**config.mk**
```make
export PLATFORM = asap7
export DESIGN_NAME = fetch_sequencer
export DESIGN_NICKNAME = d
export VERILOG_FILES = /design/src/rtl/fetch_pkg.sv /design/src/rtl/fetch_wait_timer.sv /design/src/rtl/fetch_sequencer.sv
export SDC_FILE = /design/constraint.sdc
export NUM_CORES = 1
export LEC_CHECK = 0
export BUFFER_PORTS_ARGS = -buffer_cell BUFx2_ASAP7_75t_R
export CAP_MARGIN = 5
export CORE_UTILIZATION = 57
export CORNER = BC
export CTS_BUF_LIST = BUFx2_ASAP7_75t_R BUFx4_ASAP7_75t_R BUFx8_ASAP7_75t_R
export CTS_CLUSTER_DIAMETER = 25
export CTS_CLUSTER_SIZE = 24
export DETAILED_ROUTE_END_ITERATION = 6
export GPL_TIMING_DRIVEN = 0
export MAX_ROUTING_LAYER = M5
export PLACE_DENSITY_LB_ADDON = 0.15
export SLEW_MARGIN = 20
export SYNTH_ARGS = -nofsm -noshare
export SYNTH_HDL_FRONTEND = slang
export SYNTH_SLANG_ARGS = --single-unit
```
**constraint.sdc**
```tcl
# times in ps, capacitances in fF
create_clock -name clk -period 553 [get_ports clk]
set_input_delay 55.3 -clock clk [delete_from_list [all_inputs] [get_ports clk]]
set_output_delay 55.3 -clock clk [all_outputs]
set_load 2 [all_outputs]
```
**src/rtl/fetch_pkg.sv**
```systemverilog
// Shared types and constants for the instruction-fetch sequencer.
// Pure declarations: no latency, no flow control.
package fetch_pkg;

   typedef enum logic [1:0] {
      WAIT  = 2'd0,
      HOLD  = 2'd1,
      FAULT = 2'd2
   } fetch_state_e;

   localparam int unsigned WORD_BYTES      = 4;
   localparam logic [31:0] PC_ALIGN_MASK   = 32'hFFFF_FFFC;
   localparam logic [31:0] FETCH_COUNT_MAX = 32'hFFFF_FFFF;
   localparam int unsigned CNT_W           = 4;

   // Word index of a byte address compared against the memory depth in words.
   function automatic logic pc_out_of_range(input logic [31:0] pc, input logic [31:0] depth_words);
      return ({2'b00, pc[31:2]} >= depth_words);
   endfunction

endpackage

```
**src/rtl/fetch_wait_timer.sv**
```systemverilog
// Loadable down-counter timing the instruction-memory latency; done while cnt==1.
// Counts only when enabled; load has priority over counting; no handshake.
module fetch_wait_timer
   import fetch_pkg::*;
#(
   parameter int MEM_LAT = 2
) (
   input  logic clk,
   input  logic reset,
   input  logic load,
   input  logic en,
   output logic done
);

   logic [CNT_W-1:0] cnt_q;
   logic [CNT_W-1:0] cnt_d;

   always_comb begin
      cnt_d = cnt_q;
      if (load) begin
         cnt_d = CNT_W'(MEM_LAT);
      end else if (en) begin
         cnt_d = cnt_q - CNT_W'(1);
      end
   end

   always_ff @(posedge clk) begin
      if (reset) begin
         cnt_q <= CNT_W'(MEM_LAT);
      end else begin
         cnt_q <= cnt_d;
      end
   end

   assign done = (cnt_q == CNT_W'(1));

endmodule

```
**src/rtl/fetch_sequencer.sv**
```systemverilog
// PC owner and fetch controller: instruction valid MEM_LAT edges after im_addr changes, held until if_ready.
// Redirects override everything but reset; optional FETCH_STATS_EN macro enables the saturating fetch_count.
module fetch_sequencer
   import fetch_pkg::*;
#(
   parameter logic [31:0] RESET_PC = 32'h0000_0000,
   parameter int          MEM_LAT  = 2,
   parameter int          IM_DEPTH = 256
) (
   input  logic        clk,
   input  logic        reset,
   output logic [31:0] im_addr,
   input  logic [31:0] im_data,
   output logic        if_valid,
   input  logic        if_ready,
   output logic [31:0] if_instr,
   output logic [31:0] if_pc,
   output logic [31:0] if_pc_plus4,
   input  logic        redirect_valid,
   input  logic [31:0] redirect_pc,
   output logic        fetch_fault,
   output logic [31:0] fetch_count
);

   fetch_state_e state_q, state_d;
   logic [31:0]  pc_q, pc_d;
   logic         if_valid_q, if_valid_d;
   logic [31:0]  if_instr_q, if_instr_d;
   logic [31:0]  if_pc_q, if_pc_d;
   logic [31:0]  if_pc_plus4_q, if_pc_plus4_d;
   logic         fetch_fault_q, fetch_fault_d;

   logic         load_pc;
   logic [31:0]  load_val;
   logic         timer_done;

   fetch_wait_timer #(
      .MEM_LAT (MEM_LAT)
   ) u_timer (
      .clk   (clk),
      .reset (reset),
      .load  (load_pc),
      .en    (state_q == WAIT),
      .done  (timer_done)
   );

   // Any new PC (increment or redirect) funnels through one range-checked load path.
   assign load_pc  = redirect_valid || ((state_q == HOLD) && if_ready);
   assign load_val = redirect_valid ? (redirect_pc & PC_ALIGN_MASK)
                                    : (pc_q + 32'(WORD_BYTES));

   always_comb begin
      state_d       = state_q;
      pc_d          = pc_q;
      if_valid_d    = if_valid_q;
      if_instr_d    = if_instr_q;
      if_pc_d       = if_pc_q;
      if_pc_plus4_d = if_pc_plus4_q;
      fetch_fault_d = fetch_fault_q;
      if (load_pc) begin
         pc_d       = load_val;
         if_valid_d = 1'b0;
         if (pc_out_of_range(load_val, 32'(IM_DEPTH))) begin
            state_d       = FAULT;
            fetch_fault_d = 1'b1;
         end else begin
            state_d       = WAIT;
            fetch_fault_d = 1'b0;
         end
      end else if ((state_q == WAIT) && timer_done) begin
         state_d       = HOLD;
         if_valid_d    = 1'b1;
         if_instr_d    = im_data;
         if_pc_d       = pc_q;
         if_pc_plus4_d = pc_q + 32'(WORD_BYTES);
      end
   end

   always_ff @(posedge clk) begin
      if (reset) begin
         state_q       <= WAIT;
         pc_q          <= RESET_PC;
         if_valid_q    <= 1'b0;
         if_instr_q    <= 32'd0;
         if_pc_q       <= 32'd0;
         if_pc_plus4_q <= 32'd0;
         fetch_fault_q <= 1'b0;
      end else begin
         state_q       <= state_d;
         pc_q          <= pc_d;
         if_valid_q    <= if_valid_d;
         if_instr_q    <= if_instr_d;
         if_pc_q       <= if_pc_d;
         if_pc_plus4_q <= if_pc_plus4_d;
         fetch_fault_q <= fetch_fault_d;
      end
   end

`ifdef FETCH_STATS_EN
   logic        transfer;
   logic [31:0] fetch_count_q, fetch_count_d;

   assign transfer = if_valid_q && if_ready && !redirect_valid;

   always_comb begin
      fetch_count_d = fetch_count_q;
      if (transfer && (fetch_count_q != FETCH_COUNT_MAX)) begin
         fetch_count_d = fetch_count_q + 32'd1;
      end
   end

   always_ff @(posedge clk) begin
      if (reset) begin
         fetch_count_q <= 32'd0;
      end else begin
         fetch_count_q <= fetch_count_d;
      end
   end

   assign fetch_count = fetch_count_q;
`else
   assign fetch_count = 32'd0;
`endif

   assign im_addr     = pc_q;
   assign if_valid    = if_valid_q;
   assign if_instr    = if_instr_q;
   assign if_pc       = if_pc_q;
   assign if_pc_plus4 = if_pc_plus4_q;
   assign fetch_fault = fetch_fault_q;

endmodule

```
; Word level (Yosys, flattened, before mapping)
; Cells that the tools add are included.
[word_totals]
regBits = 136
latchBits = 0
ram_bits = 0
mem_bits_ro = 0
inputBits = 68
output_inout_bits = 162
elab_cells = 26
n_memories = 0
[classes]
addsub = 2
n_mul = 0
div = 0
magnitude_cmp = 1
n_eq_ne = 2
shift = 0
n_mux = 5
n_bitwise = 1
reduce_logical = 7
[ops]
columns = operator, count
row1 = $add 32x3->32 const B, 1
row2 = $mux 32, 1
row3 = $ge 30x9->1 const B, 1
row4 = $mux 2, 3
row5 = $eq 4x1->1 const B, 1
row6 = $sub 4x1->4 const B, 1
row7 = $eq 2x1->1 const B, 1
row8 = $logic_and 1x1->1, 2
row9 = $logic_not 2->1, 1
row10 = $reduce_and 2->1, 1
row11 = $reduce_bool 2->1, 1
row12 = $reduce_or 2->1, 1
row13 = $logic_or 1x1->1, 1
row14 = $mux 1, 1
row15 = $not 1->1, 1

; Depth between registers and ports, before layout
; Gate-level depths: netlist of run 1.
[logic_depth]
ltp_word = 5
mapped_depth = 10
depth_no_buf = 8

; By module
; From an unflattened synthesis of run 1, not the netlist that was laid out.
[unflattened]
cells_unflattened = 795
area_unflattened_um2 = 97.613
[modules_own_cells]
columns = module, instances, cells_each, area_each_um2, seq_area_each_um2
row1 = fetch_sequencer, 1, 778, 95.018, 36.742
row2 = fetch_wait_timer, 1, 17, 2.595, 1.166

; Worst setup path before layout of run 1
; Ideal clock, no wire load.
[synth_timing]
path_type = register to register
startpoint = register pc_q[5], in the netlist im_addr[5]
endpoint = register fetch_fault_q, in the netlist fetch_fault
setup_ps = 14.5
arrival_ps = 266.1
required_time_ps = 538.5
setup_slack_ps = 272.4
path_stages_with_launch = 10
path_buffers = 1
synth_period_minus_slack_ps = 280.6
path_cell_list = DFFHQNx1 > OR5x1 > BUFx6f > OR3x2 > OR4x1 > AO21x1 > OA21x2 > OA211x2 > AO31x2 > OAI21x1
[synth_via]
elab_chain_cells = 4
[synth_lines]
columns = item, line
row1 = "start, declared", fetch_sequencer.sv:26  ; logic [31:0] pc_q, pc_d;
row2 = "start signal, assigned", fetch_sequencer.sv:90  ; pc_q <= pc_d;
row3 = $add 32x3->32, fetch_sequencer.sv:50  ; : (pc_q + 32'(WORD_BYTES));
row4 = $mux 32, fetch_sequencer.sv:49  ; assign load_val = redirect_valid ? (redirect_pc & PC_ALIGN_MASK)
row5 = $ge 30x9->1, fetch_pkg.sv:18  ; return ({2'b00, pc[31:2]} >= depth_words);
row6 = $mux 1, fetch_sequencer.sv:63  ; if (pc_out_of_range(load_val, 32'(IM_DEPTH))) begin
row7 = "end signal, assigned", fetch_sequencer.sv:95  ; fetch_fault_q <= fetch_fault_d;
row8 = "end, declared", fetch_sequencer.sv:31  ; logic fetch_fault_q, fetch_fault_d;
; No other way between the ends.
; A chain may end at the register's enable or synchronous reset.

; Final worst setup path of run 1
[layout_timing]
startpoint = register pc_q[4], in the netlist im_addr[4]
endpoint = register state_q[1]
[layout_via]
elab_chain_cells = 5
[layout_lines]
columns = item, line
row1 = $add 32x3->32, fetch_sequencer.sv:50
row2 = $mux 32, fetch_sequencer.sv:49
row3 = $ge 30x9->1, fetch_pkg.sv:18
row4 = $mux 2, fetch_sequencer.sv:63
row5 = $mux 2, fetch_sequencer.sv:60  ; if (load_pc) begin
row6 = "end signal, assigned", fetch_sequencer.sv:89  ; state_q <= state_d;
row7 = "end, declared", fetch_sequencer.sv:25  ; fetch_state_e state_q, state_d;
; No other way between the ends.

==> insert_results.sql, run 1 <==
INSERT INTO impl_metrics (metric_group, metric, value, unit) VALUES
('clock_tree', 'clk-insertion-delay-late', '58', 'ps'),
('synth', 'synth_flop_cell', 'DFFHQNx1', ''),
('placed_design', 'gp_congestion', '0.7004', ''),
('timing', 'maxSlewViolCount', '0', ''),
('clock_tree', 'max-clock-path-buffers', '2', ''),
('timing', 'worst_slew_slack_as_a_fraction_of_its_limit', '0.8083', ''),
('clock_tree', 'number_of_buffers_created_by_cts', '17', ''),
('worst_hold_path', 'min_to', 'im_addr[9]', ''),
('setup_path', 'crit-reg2reg-launch', 'im_addr[4]', ''),
('setup_path', 'worst_ep_arrival_time', '360', 'ps'),
('route', 'viasPerCell', '6.918', ''),
('setup_path', 'library_cell_contributing_the_largest_single_delay_on_the_critical_path', 'DFFHQNx1', ''),
('timing', 'final-setup-viol-count', '0', ''),
('grt', 'grt_util_all_layers', '0.1676', ''),
('floorplanning', 'chipWidth', '15.26', 'um'),
('final_layout', 'postLayoutCoreUtil', '0.7186', ''),
('grt', 'grt_start_max_net_pins', '17', ''),
('setup_path', 'timing.setup.critical_path_class', 'reg -> reg', ''),
('setup_path', 'endpoint_required_time_on_the_critical_path', '599', 'ps'),
('floorplanning', 'floorplan.rows', '48', ''),
('timing', 'rsz0062_at_grt', 'no', ''),
('route', 'vias', '8032', ''),
('grt', 'via_count_of_the_first_global_routing_pass', '7257', ''),
('run', 'max-cap-violations', '0', ''),
('final_layout', 'diodes', '0', ''),
('setup_path', 'setup.worst_path.start_class', 'register', ''),
('setup_path', 'worst_r2r_path_depth', '9', ''),
('timing', 'finalClockSkew', '4.109', 'ps'),
('final_layout', 'share_of_final_layout_standard_cells_stronger_than_drive_strength_1', '0.5033', ''),
('timing', 'holdWs', '10.82', 'ps'),
('placed_design', 'detailedPlacementHpwl', '1905', 'um'),
('floorplanning', 'core_region_area', '171.5', 'um2'),
('route', 'route.m3.wl', '1119', 'um'),
('clock_tree', 'path_clk_slew', '13', 'ps'),
('power_and_ir_drop', 'vdd.ir_drop.worst', '2.620', 'mV'),
('timing', 'timing.final.ws_setup', '238.7', 'ps'),
('synth', 'synthArstFlopShare', '0', ''),
('route', 'wl_m4', '322', 'um'),
('setup_path', 'timing.critical_path.cells', 'OR5x1 -> BUFx6f -> OR3x2 -> OR4x1 -> AO21x1 -> OA21x2 -> OA211x2 -> AO31x2 -> OAI21x1', ''),
('synth', 'yosys_register_bits', '130', ''),
('route', 'wl', '2500', 'um'),
('grt', 'grt_first_pass_wirelength', '3720', 'um'),
('setup_path', 'critical_path.reg2reg.endpoint', 'state_q[1]', ''),
('floorplanning', 'design.portCount', '230', ''),
('clock_tree', 'cts_hold_buf', '0', ''),
('final_layout', 'layout.cells.most_common_list', '285 x BUFx2, 133 x INVx1, 130 x DFFHQNx1', ''),
('timing', 'fmaxAchievable', '3.181', 'GHz'),
('grt', 'overflow_left_after_global_routing', '0', ''),
('final_layout', 'layout.cells.most_common', 'BUFx2', ''),
('timing', 'tightestPinTransition', '61.34', 'ps'),
('synth', 'synth.lib_cells_used.distinct', '39', ''),
('synth', 'synth_top_area_frac', '0.3784', ''),
('worst_hold_path', 'hold_depth', '3', ''),
('final_layout', 'design.final.nets', '1120', ''),
('route', 'drcViolationCount', '0', ''),
('setup_path', 'worst-r2r-setup-slack', '239', 'ps'),
('worst_hold_path', 'worst_hold_startpoint', 'redirect_pc[9]', ''),
('clock_tree', 'htreeDepth', '4', ''),
('route', 'detail_route.wirelength.m2', '927', 'um'),
('final_layout', 'num-fill-cells', '974', ''),
('clock_tree', 'cts_setup_buffers', '0', ''),
('route', 'detail-route-antenna-nets', '0', ''),
('timing', 'min_period', '314.3', 'ps'),
('status', 'run_status', 'finished clean', ''),
('timing', 'setup-tns-final', '0', 'ps'),
('final_layout', 'relative_area_change_from_synthesis_to_final_layout', '23.00', '%'),
('synth', 'synth_area_leaders', 'DFFHQNx1 38%, OA211x2 11%, BUFx2 6.9%, INVx1 5.8%, NAND2x1 5.6%', ''),
('worst_hold_path', 'worst_hold_path_type', 'in -> reg', ''),
('synth', 'synth.cell_area', '100.2', 'um2'),
('route', 'highest_layer', 'M5', ''),
('clock_tree', 'cts.sinks', '130', '');
[layout make-up]
| cell class | instances | area (um2) | share of cell area |
|---|---|---|---|
| repair buffers | 189 | 13.78 | 0.1118 |
| clock buffers | 21 | 3.499 | 0.02840 |
| well taps | 96 | 2.799 | 0.02272 |
| inverters | 133 | 5.817 | 0.04721 |
| multi-input cells | 442 | 48.78 | 0.3959 |
| clock inverters | 11 | 1.341 | 0.01089 |
| tie cells | 38 | 1.662 | 0.01349 |
| flip-flops and latches | 130 | 37.91 | 0.3077 |
| plain buffers | 101 | 7.625 | 0.06189 |
[per-layer routing]
| metal | global-route usage | up-vias |
|---|---|---|
| M3 | 0.2414 | 659 |
| M2 | 0.2998 | 4132 |
| M7 | - | - |
| M5 | 0.04861 | 0 |
| M1 | - | 3095 |
| M6 | - | 0 |
| M4 | 0.04208 | 146 |
[cells in the mapped netlist, types with 4 or more instances]
cell and n:
AND4x1 4, OR3x1 26, AO21x1 18, AND2x2 11, OA21x2 25, OA31x2 6, NOR3x1 7, OR2x2 52
NAND2x1 64, OA211x2 93, AND3x1 22, DFFHQNx1 130, OAI21x1 13, OR4x1 14, AO221x1 4, AOI21x1 9
INVx1 133, OR5x1 6, XNOR2x2 15, AOI211x1 18, NOR2x1 19, BUFx2 95
[state kept, by name, indices dropped and copies added, names as in the netlist]
signal / flops
if_pc: 30
if_pc_plus4: 30
im_addr: 30
state_q: 2
if_valid: 1
if_instr: 32
u_timer.cnt_q: 4
fetch_fault: 1
[cells by family after synthesis]
| logic type | Yosys count | share of synthesized area |
|---|---|---|
| and+or+nand+nor | 234 | 0.2254 |
| buffers and inverters | 234 | 0.1342 |
| AOI/OAI and AO/OA | 191 | 0.2343 |
| DFF | 130 | 0.3784 |
| xor gates and xnor gates | 17 | 0.02722 |
| other | 1 | 0.0004366 |
[through the flow]
| stage | area [um2] | instances |
|---|---|---|
| after floorplan | 101.8 | 844 |
| after global placement | 118.4 | 1129 |
| after detailed placement | 118.4 | 1129 |
| after CTS | 123.2 | 1161 |
| after global routing | 123.2 | 1161 |
| final | 123.2 | 1161 |
[how the worst max path moves through the flow]
stage               startpoint          end  slack, ps  cells past startpoint
floorplan           im_addr[5]  fetch_fault        272                      9
global placement    im_addr[5]  fetch_fault        247                      9
detailed placement  im_addr[4]  fetch_fault        247                      9
CTS                 im_addr[6]   state_q[1]        245                      9
global route        im_addr[4]   state_q[1]        238                      9
finish              im_addr[4]   state_q[1]        239                      9
[power breakdown]
part           switching [W]  total [W]  internal, W
Combinational      0.0000613   0.000116    0.0000549
Sequential        0.00000819   0.000374     0.000366
Clock               0.000151   0.000325     0.000173
Total               0.000221   0.000815     0.000594
[worst reg2reg max path: stages (launching register included)]
cell      delay [ps]
DFFHQNx1          52
OR5x1             51
BUFx6f            26
OR3x2             38
OR4x1             38
AO21x1            23
OA21x2            21
OA211x2           28
AO31x2            18
OAI21x1            7
No activity file was read; power rests on OpenSTA's default activity.
==> run 2, diff against run 1 <==
ABC_AREA = 1   (was unset)
CORE_UTILIZATION = 49   (was 57)
clock period = 250 ps   (was 553 ps; I/O delays follow)
==> insert_results.sql, run 2 <==
INSERT INTO impl_metrics (metric_group, metric, value, unit) VALUES
('status', 'run_status', 'finished clean', ''),
('route', 'viasPerCell', '6.280', ''),
('power_and_ir_drop', 'power_per_cell_area', '13660', 'mW/mm2'),
('timing', 'rsz0062_at_grt', 'yes', ''),
('clock_tree', 'root_buffer', 'BUFx4', ''),
('synth', 'synth.largest_area_cell', 'DFFHQNx1', ''),
('setup_path', 'worst_ep_arrival_time', '293', 'ps'),
('grt', 'grt_first_pass_wirelength', '3792', 'um'),
('placed_design', 'dp_worst_setup_slack', '-6.937', 'ps'),
('setup_path', 'crit-reg2reg-launch', 'im_addr[2]', ''),
('synth', 'syn-mean-instance-area', '0.1208', 'um2'),
('grt', 'overflow_left_after_global_routing', '0', ''),
('floorplanning', 'dieHeight', '16.17', 'um'),
('final_layout', 'num-fill-cells', '1155', ''),
('clock_tree', 'number_of_buffers_created_by_cts', '17', ''),
('route', 'drcViolationCount', '0', ''),
('synth', 'yosysSeqAreaShare', '0.3855', ''),
('timing', 'tightestPinTransition', '52.97', 'ps'),
('clock_tree', 'path_clk_slew', '13', 'ps'),
('synth', 'yosys_register_bits', '130', ''),
('route', 'vias', '8139', ''),
('clock_tree', 'cts.sinks', '130', ''),
('final_layout', 'diodes', '0', ''),
('timing', 'fmaxAchievable', '4.042', 'GHz'),
('placed_design', 'io_buffers', '187', ''),
('synth', 'synth.lib_cells_used.distinct', '32', ''),
('worst_hold_path', 'worst_hold_path_type', 'in -> reg', ''),
('clock_tree', 'tritoncts', 'built', ''),
('synth', 'post-synth-top-count-cell', 'INVx1', ''),
('route', 'detail_route.wirelength.m2', '1012', 'um'),
('synth', 'synth_flop_cell', 'DFFHQNx1', ''),
('placed_design', 'detailedPlacementHpwl', '1942', 'um'),
('clock_tree', 'htreeDepth', '4', ''),
('power_and_ir_drop', 'leakage_power', '88.04', 'nW'),
('final_layout', 'design.final.nets', '1247', ''),
('synth', 'yosysWarnings', '1', ''),
('worst_hold_path', 'hold_depth', '4', ''),
('final_layout', 'final_cell_count_no_fill', '1296', ''),
('timing', 'timing.final.ws_setup', '2.609', 'ps'),
('grt', 'grt_start_max_net_pins', '17', ''),
('placed_design', 'dp_cells', '1142', ''),
('setup_path', 'setup.worst_path.start_class', 'register', ''),
('route', 'highest_layer', 'M5', ''),
('clock_tree', 'max-clock-path-buffers', '2', ''),
('setup_path', 'critical_path.startpoint', 'im_addr[2]', ''),
('timing', 'worst_slew_slack_as_a_fraction_of_its_limit', '0.8345', ''),
('synth', 'yosys-top-cells-count', '142 x INVx1, 133 x OA21x2, 130 x DFFHQNx1, 74 x BUFx2, 67 x NOR2x1', ''),
('timing', 'final-setup-viol-count', '0', ''),
('placed_design', 'gp_congestion', '0.6586', ''),
('route', 'firstDrtPassIters', '4', ''),
('timing', 'layout_worst_path_cycle_share', '0.9896', ''),
('floorplanning', 'floorplan.initialDensity', '0.4969', ''),
('timing', 'maxSlewViolCount', '0', ''),
('timing', 'min_period', '247.4', 'ps'),
('route', 'wl', '2510', 'um'),
('final_layout', 'layout.cells.most_common_list', '352 x BUFx2, 142 x INVx1, 133 x OA21x2', ''),
('run', 'max-cap-violations', '0', ''),
('final_layout', 'fin_area', '131.1', 'um2'),
('timing', 'finalClockSkew', '4.435', 'ps'),
('final_layout', 'relative_area_change_from_synthesis_to_final_layout', '33.33', '%'),
('synth', 'synth_top_area_frac', '0.3855', ''),
('placed_design', 'placed_area', '116.6', 'um2'),
('timing', 'holdWs', '1.551', 'ps'),
('setup_path', 'endpoint_required_time_on_the_critical_path', '296', 'ps'),
('route', 'detail-route-antenna-nets', '0', ''),
('synth', 'synth_area_leaders', 'DFFHQNx1 39%, OA21x2 14%, INVx1 6.3%, NOR2x1 6.0%, AOI21x1 5.6%', ''),
('floorplanning', 'chipWidth', '16.17', 'um'),
('setup_path', 'worst_r2r_path_depth', '10', ''),
('power_and_ir_drop', 'vdd.ir_drop.worst', '4.823', 'mV'),
('setup_path', 'cp-end-kind', 'register', ''),
('route', 'detailedRoute.firstIterationViolations', '109', ''),
('worst_hold_path', 'worst_hold_startpoint', 'reset', ''),
('clock_tree', 'clk-insertion-delay-late', '59', 'ps'),
('final_layout', 'layout.cells.most_common', 'BUFx2', ''),
('synth', 'postSynthCellCount', '814', ''),
('grt', 'via_count_of_the_first_global_routing_pass', '7659', ''),
('setup_path', 'critPathMaxFanout', '4', ''),
('route', 'wl_m4', '230', 'um'),
('floorplanning', 'die_area', '261.3', 'um2'),
('route', 'route.m3.wl', '1153', 'um'),
('final_layout', 'largest_reg_flops', '32', ''),
('route', 'wl_per_cell', '1.937', 'um'),
('floorplanning', 'core_region_area', '197.9', 'um2'),
('power_and_ir_drop', 'p_total', '0.001791', 'W'),
('grt', 'grt_util_all_layers', '0.1487', ''),
('synth', 'synth.cell_area', '98.33', 'um2'),
('timing', 'hold_viol_final', '0', ''),
('setup_path', 'timing.setup.critical_path_class', 'reg -> reg', ''),
('floorplanning', 'floorplan.rows', '52', ''),
('final_layout', 'share_of_final_layout_standard_cells_stronger_than_drive_strength_1', '0.5285', ''),
('floorplanning', 'design.portCount', '230', ''),
('synth', 'synthArstFlopShare', '0', '');
run 2: worst paths after layout:
| path | endpoint | slack [ps] |
|---|---|---|
| max reg2reg | fetch_fault | 3 |
| min | if_pc_plus4[14] | 2 |
| min reg2reg | if_pc_plus4[6] | 36 |
| max | fetch_fault | 3 |
run 2: where the power goes:
| group | switching, W | internal, W |
|---|---|---|
| clock network | 0.000335 | 0.000351 |
| registers | 0.0000206 | 0.000812 |
| logic | 0.000141 | 0.000132 |
run 2: area by class of cell:
class | instances | area, um2 | share of cell area
inverter | 147 | 6.546 | 0.04993
buffer | 79 | 6.036 | 0.04604
clock inverter | 13 | 1.050 | 0.008007
multi-input combinational | 457 | 48.52 | 0.3701
tap | 104 | 3.033 | 0.02313
tie | 38 | 1.662 | 0.01268
sequential | 130 | 38.05 | 0.2903
clock buffer | 19 | 3.149 | 0.02402
timing repair buffer | 309 | 23.05 | 0.1758
run 2: cell families after synthesis:
| logic type | count (synthesis) | share of synthesized area |
|---|---|---|
| other | 1 | 0.0004448 |
| xor gates and xnor gates | 12 | 0.01972 |
| AOI/OAI and AO/OA | 268 | 0.2934 |
| DFF | 130 | 0.3855 |
| and+or+nand+nor | 177 | 0.1730 |
| buffers and inverters | 226 | 0.1278 |
run 2: routing by layer:
layer | global-route usage | vias up
M1 | - | 3249
M2 | 0.2668 | 4240
M3 | 0.2239 | 506
M4 | 0.02794 | 144
M5 | 0.03956 | 0
M6 | - | 0
M7 | - | -
run 2: repair_timing:
action                                  4_1_cts  5_1_grt
setup buffers                                 4       28
endpoints found under the hold margin        60        0
hold buffers                                 90        0
endpoints found under the setup margin        2        2
pin swaps                                     4       25
resized for setup                            12       10
run 2: stage by stage:
step	util	setup TNS, ps
floorplan	-	0
global route	0.6625	-2.882
CTS	0.6480	0
global placement	0.5893	-13.03
finish	0.6625	0
detailed placement	0.5893	-13.66
run 2: critical path, stage by stage, from the launching register on:
cell and delay (ps):
DFFHQNx2 50, NOR2x2 17, NAND2x2 20, NOR2x1 23, NAND3x1 26, XOR2x2 29
AOI21x1 12, NOR2x1 11, NAND3x1 13, NOR3x1 18, OAI21x1 11
==> run 3, diff against run 2 <==
BUFFER_PORTS_ARGS = -buffer_cell BUFx4_ASAP7_75t_R   (was -buffer_cell BUFx2_ASAP7_75t_R)
==> insert_results.sql, run 3 (synthesis gave the netlist of run 2 again) <==
INSERT INTO impl_metrics (metric_group, metric, value, unit) VALUES
('final_layout', 'relative_area_change_from_synthesis_to_final_layout', '36.19', '%'),
('setup_path', 'worst-r2r-setup-slack', '2', 'ps'),
('final_layout', 'layout.cells.most_common_list', '188 x BUFx4, 150 x BUFx2, 142 x INVx1', ''),
('power_and_ir_drop', 'net-switching-power', '0.0004534', 'W'),
('setup_path', 'endpoint_required_time_on_the_critical_path', '295', 'ps'),
('final_layout', 'share_of_final_layout_standard_cells_stronger_than_drive_strength_1', '0.5121', ''),
('final_layout', 'largest_reg_flops', '32', ''),
('setup_path', 'timing.setup.critical_path_class', 'reg -> reg', ''),
('setup_path', 'cp-end-kind', 'register', ''),
('grt', 'grt_first_pass_wirelength', '3763', 'um'),
('setup_path', 'timing.critical_path.slowest_cell_delay', '50', 'ps'),
('timing', 'rsz0062_at_grt', 'yes', ''),
('run', 'max-cap-violations', '0', ''),
('setup_path', 'timing.critical_path.cells', 'NOR2x2 -> NAND2x2 -> NOR2x1 -> NAND3x1 -> XOR2x2 -> AOI21x1 -> NOR2x1 -> NAND3x1 -> NOR3x1 -> OAI21x1', ''),
('timing', 'min_period', '248.4', 'ps'),
('power_and_ir_drop', 'comb_power_share', '0.158', ''),
('route', 'detail_route.wirelength.m2', '1004', 'um'),
('grt', 'grt_start_max_net_pins', '17', ''),
('clock_tree', 'path_clk_slew', '12', 'ps'),
('timing', 'worst_slew_slack_as_a_fraction_of_its_limit', '0.8391', ''),
('floorplanning', 'chipWidth', '16.17', 'um'),
('final_layout', 'diodes', '0', ''),
('placed_design', 'io_buffers', '187', ''),
('clock_tree', 'tritoncts', 'built', ''),
('clock_tree', 'root_buffer', 'BUFx4', ''),
('clock_tree', 'number_of_buffers_created_by_cts', '17', ''),
('final_layout', 'design.final.nets', '1216', ''),
('setup_path', 'worst_ep_arrival_time', '293', 'ps'),
('route', 'detail-route-antenna-nets', '0', ''),
('timing', 'tightestPinTransition', '51.49', 'ps'),
('power_and_ir_drop', 'p_sw_frac', '0.2506', ''),
('power_and_ir_drop', 'vdd.ir_drop.worst', '4.899', 'mV'),
('power_and_ir_drop', 'p_total', '0.001809', 'W'),
('clock_tree', 'clk-insertion-delay-late', '58', 'ps'),
('power_and_ir_drop', 'power.sequential.fraction', '0.461', ''),
('power_and_ir_drop', 'leakage_power', '92.05', 'nW'),
('timing', 'maxSlewViolCount', '0', ''),
('timing', 'hold_viol_final', '0', ''),
('floorplanning', 'core_region_area', '197.9', 'um2'),
('setup_path', 'setup.worst_path.start_class', 'register', ''),
('timing', 'layout_worst_path_cycle_share', '0.9937', ''),
('route', 'route.m3.wl', '1123', 'um'),
('setup_path', 'library_cell_contributing_the_largest_single_delay_on_the_critical_path', 'DFFHQNx2', ''),
('timing', 'final-setup-viol-count', '0', ''),
('final_layout', 'fin_area', '133.9', 'um2'),
('placed_design', 'placed_area', '122.1', 'um2'),
('grt', 'via_count_of_the_first_global_routing_pass', '7511', ''),
('power_and_ir_drop', 'internal_power', '0.001356', 'W'),
('placed_design', 'gp_congestion', '0.6551', ''),
('floorplanning', 'dieHeight', '16.17', 'um'),
('route', 'wl_per_cell', '1.964', 'um'),
('route', 'vias', '7986', ''),
('grt', 'overflow_left_after_global_routing', '0', ''),
('power_and_ir_drop', 'power_per_cell_area', '13510', 'mW/mm2'),
('worst_hold_path', 'worst_hold_path_type', 'in -> reg', ''),
('placed_design', 'dp_worst_setup_slack', '-7.514', 'ps'),
('route', 'viasPerCell', '6.328', ''),
('clock_tree', 'cts.sinks', '130', ''),
('route', 'wl', '2479', 'um'),
('clock_tree', 'htreeDepth', '4', ''),
('route', 'firstDrtPassIters', '3', ''),
('route', 'detailedRoute.firstIterationViolations', '131', ''),
('status', 'run_status', 'finished clean', ''),
('floorplanning', 'design.portCount', '230', ''),
('floorplanning', 'floorplan.initialDensity', '0.4969', ''),
('timing', 'timing.final.ws_setup', '1.575', 'ps'),
('floorplanning', 'die_area', '261.3', 'um2'),
('timing', 'fmaxAchievable', '4.025', 'GHz'),
('route', 'wl_m4', '237', 'um'),
('final_layout', 'layout.cells.most_common', 'BUFx4', ''),
('route', 'drcViolationCount', '0', ''),
('clock_tree', 'max-clock-path-buffers', '2', ''),
('grt', 'grt_util_all_layers', '0.1479', ''),
('setup_path', 'critPathMaxFanout', '4', ''),
('final_layout', 'postLayoutCoreUtil', '0.6768', ''),
('timing', 'setup-tns-final', '0', 'ps'),
('floorplanning', 'floorplan.rows', '52', ''),
('placed_design', 'detailedPlacementHpwl', '1946', 'um'),
('timing', 'finalClockSkew', '3.714', 'ps'),
('power_and_ir_drop', 'share_clk_of_total_power', '0.381', '');
## run 3: changes by cell type in the layout (fill, tap and decap cells not counted), sizes merged
cell,previous run,this run
BUF,407,381
INV,160,152
## run 3: per-layer routing
| layer | GRT usage | part of all wire |
|---|---|---|
| M6 | - | 0 |
| M3 | 0.2190 | 0.45 |
| M5 | 0.03863 | 0.046 |
| M2 | 0.2683 | 0.41 |
| M7 | - | 0 |
| M4 | 0.03033 | 0.096 |
## run 3: through the flow
step	cells	hold WS [ps]
2_1_floorplan	851	30.57
3_3_place_gp	1142	35.99
3_5_place_dp	1142	36.34
4_1_cts	1246	0.1034
5_1_grt	1262	0.1905
6_report	1262	3.177
## run 3: power groups by stage
stage	sequential (W)	clock (W)	combinational [W]
2_1_floorplan	0.000855	0	0.000166
6_report	0.000834	0.000690	0.000286
5_1_grt	0.000835	0.000719	0.000297
3_3_place_gp	0.000857	0	0.000253
3_5_place_dp	0.000857	0	0.000253
4_1_cts	0.000834	0.000697	0.000278
## run 3: critical path, delay by kind of cell (launching register included)
kind | cells | cell delay (ps)
flops | 1 | 50
xor+xnor | 1 | 28
simple gates | 7 | 130
compound gates | 2 | 23
## run 3: repair_timing
action,4_1_cts,5_1_grt
setup buffers,5,13
setup endpoints to repair,2,2
hold endpoints to repair,40,3
pin swaps,4,13
hold buffers,70,3
gates resized for setup,11,8
## run 3: layout make-up
cell class	instances	area [um2]
tie cells	38	1.662
well taps	104	3.033
fillers	1069	63.96
flip-flops and latches	130	38.02
clock inverters	5	0.3499
clock buffers	24	3.820
repair buffers	278	25.98
multi-input cells	457	48.46
inverters	147	6.546
plain buffers	79	6.036
## run 3: worst paths after layout
| path | startpoint | to | depth (start not counted) |
|---|---|---|---|
| max | im_addr[2] | fetch_fault | 10 |
| min | reset | if_pc_plus4[19] | 4 |
| max reg2reg | im_addr[2] | fetch_fault | 10 |
| min reg2reg | if_pc_plus4[6] | if_pc_plus4[6] | 1 |
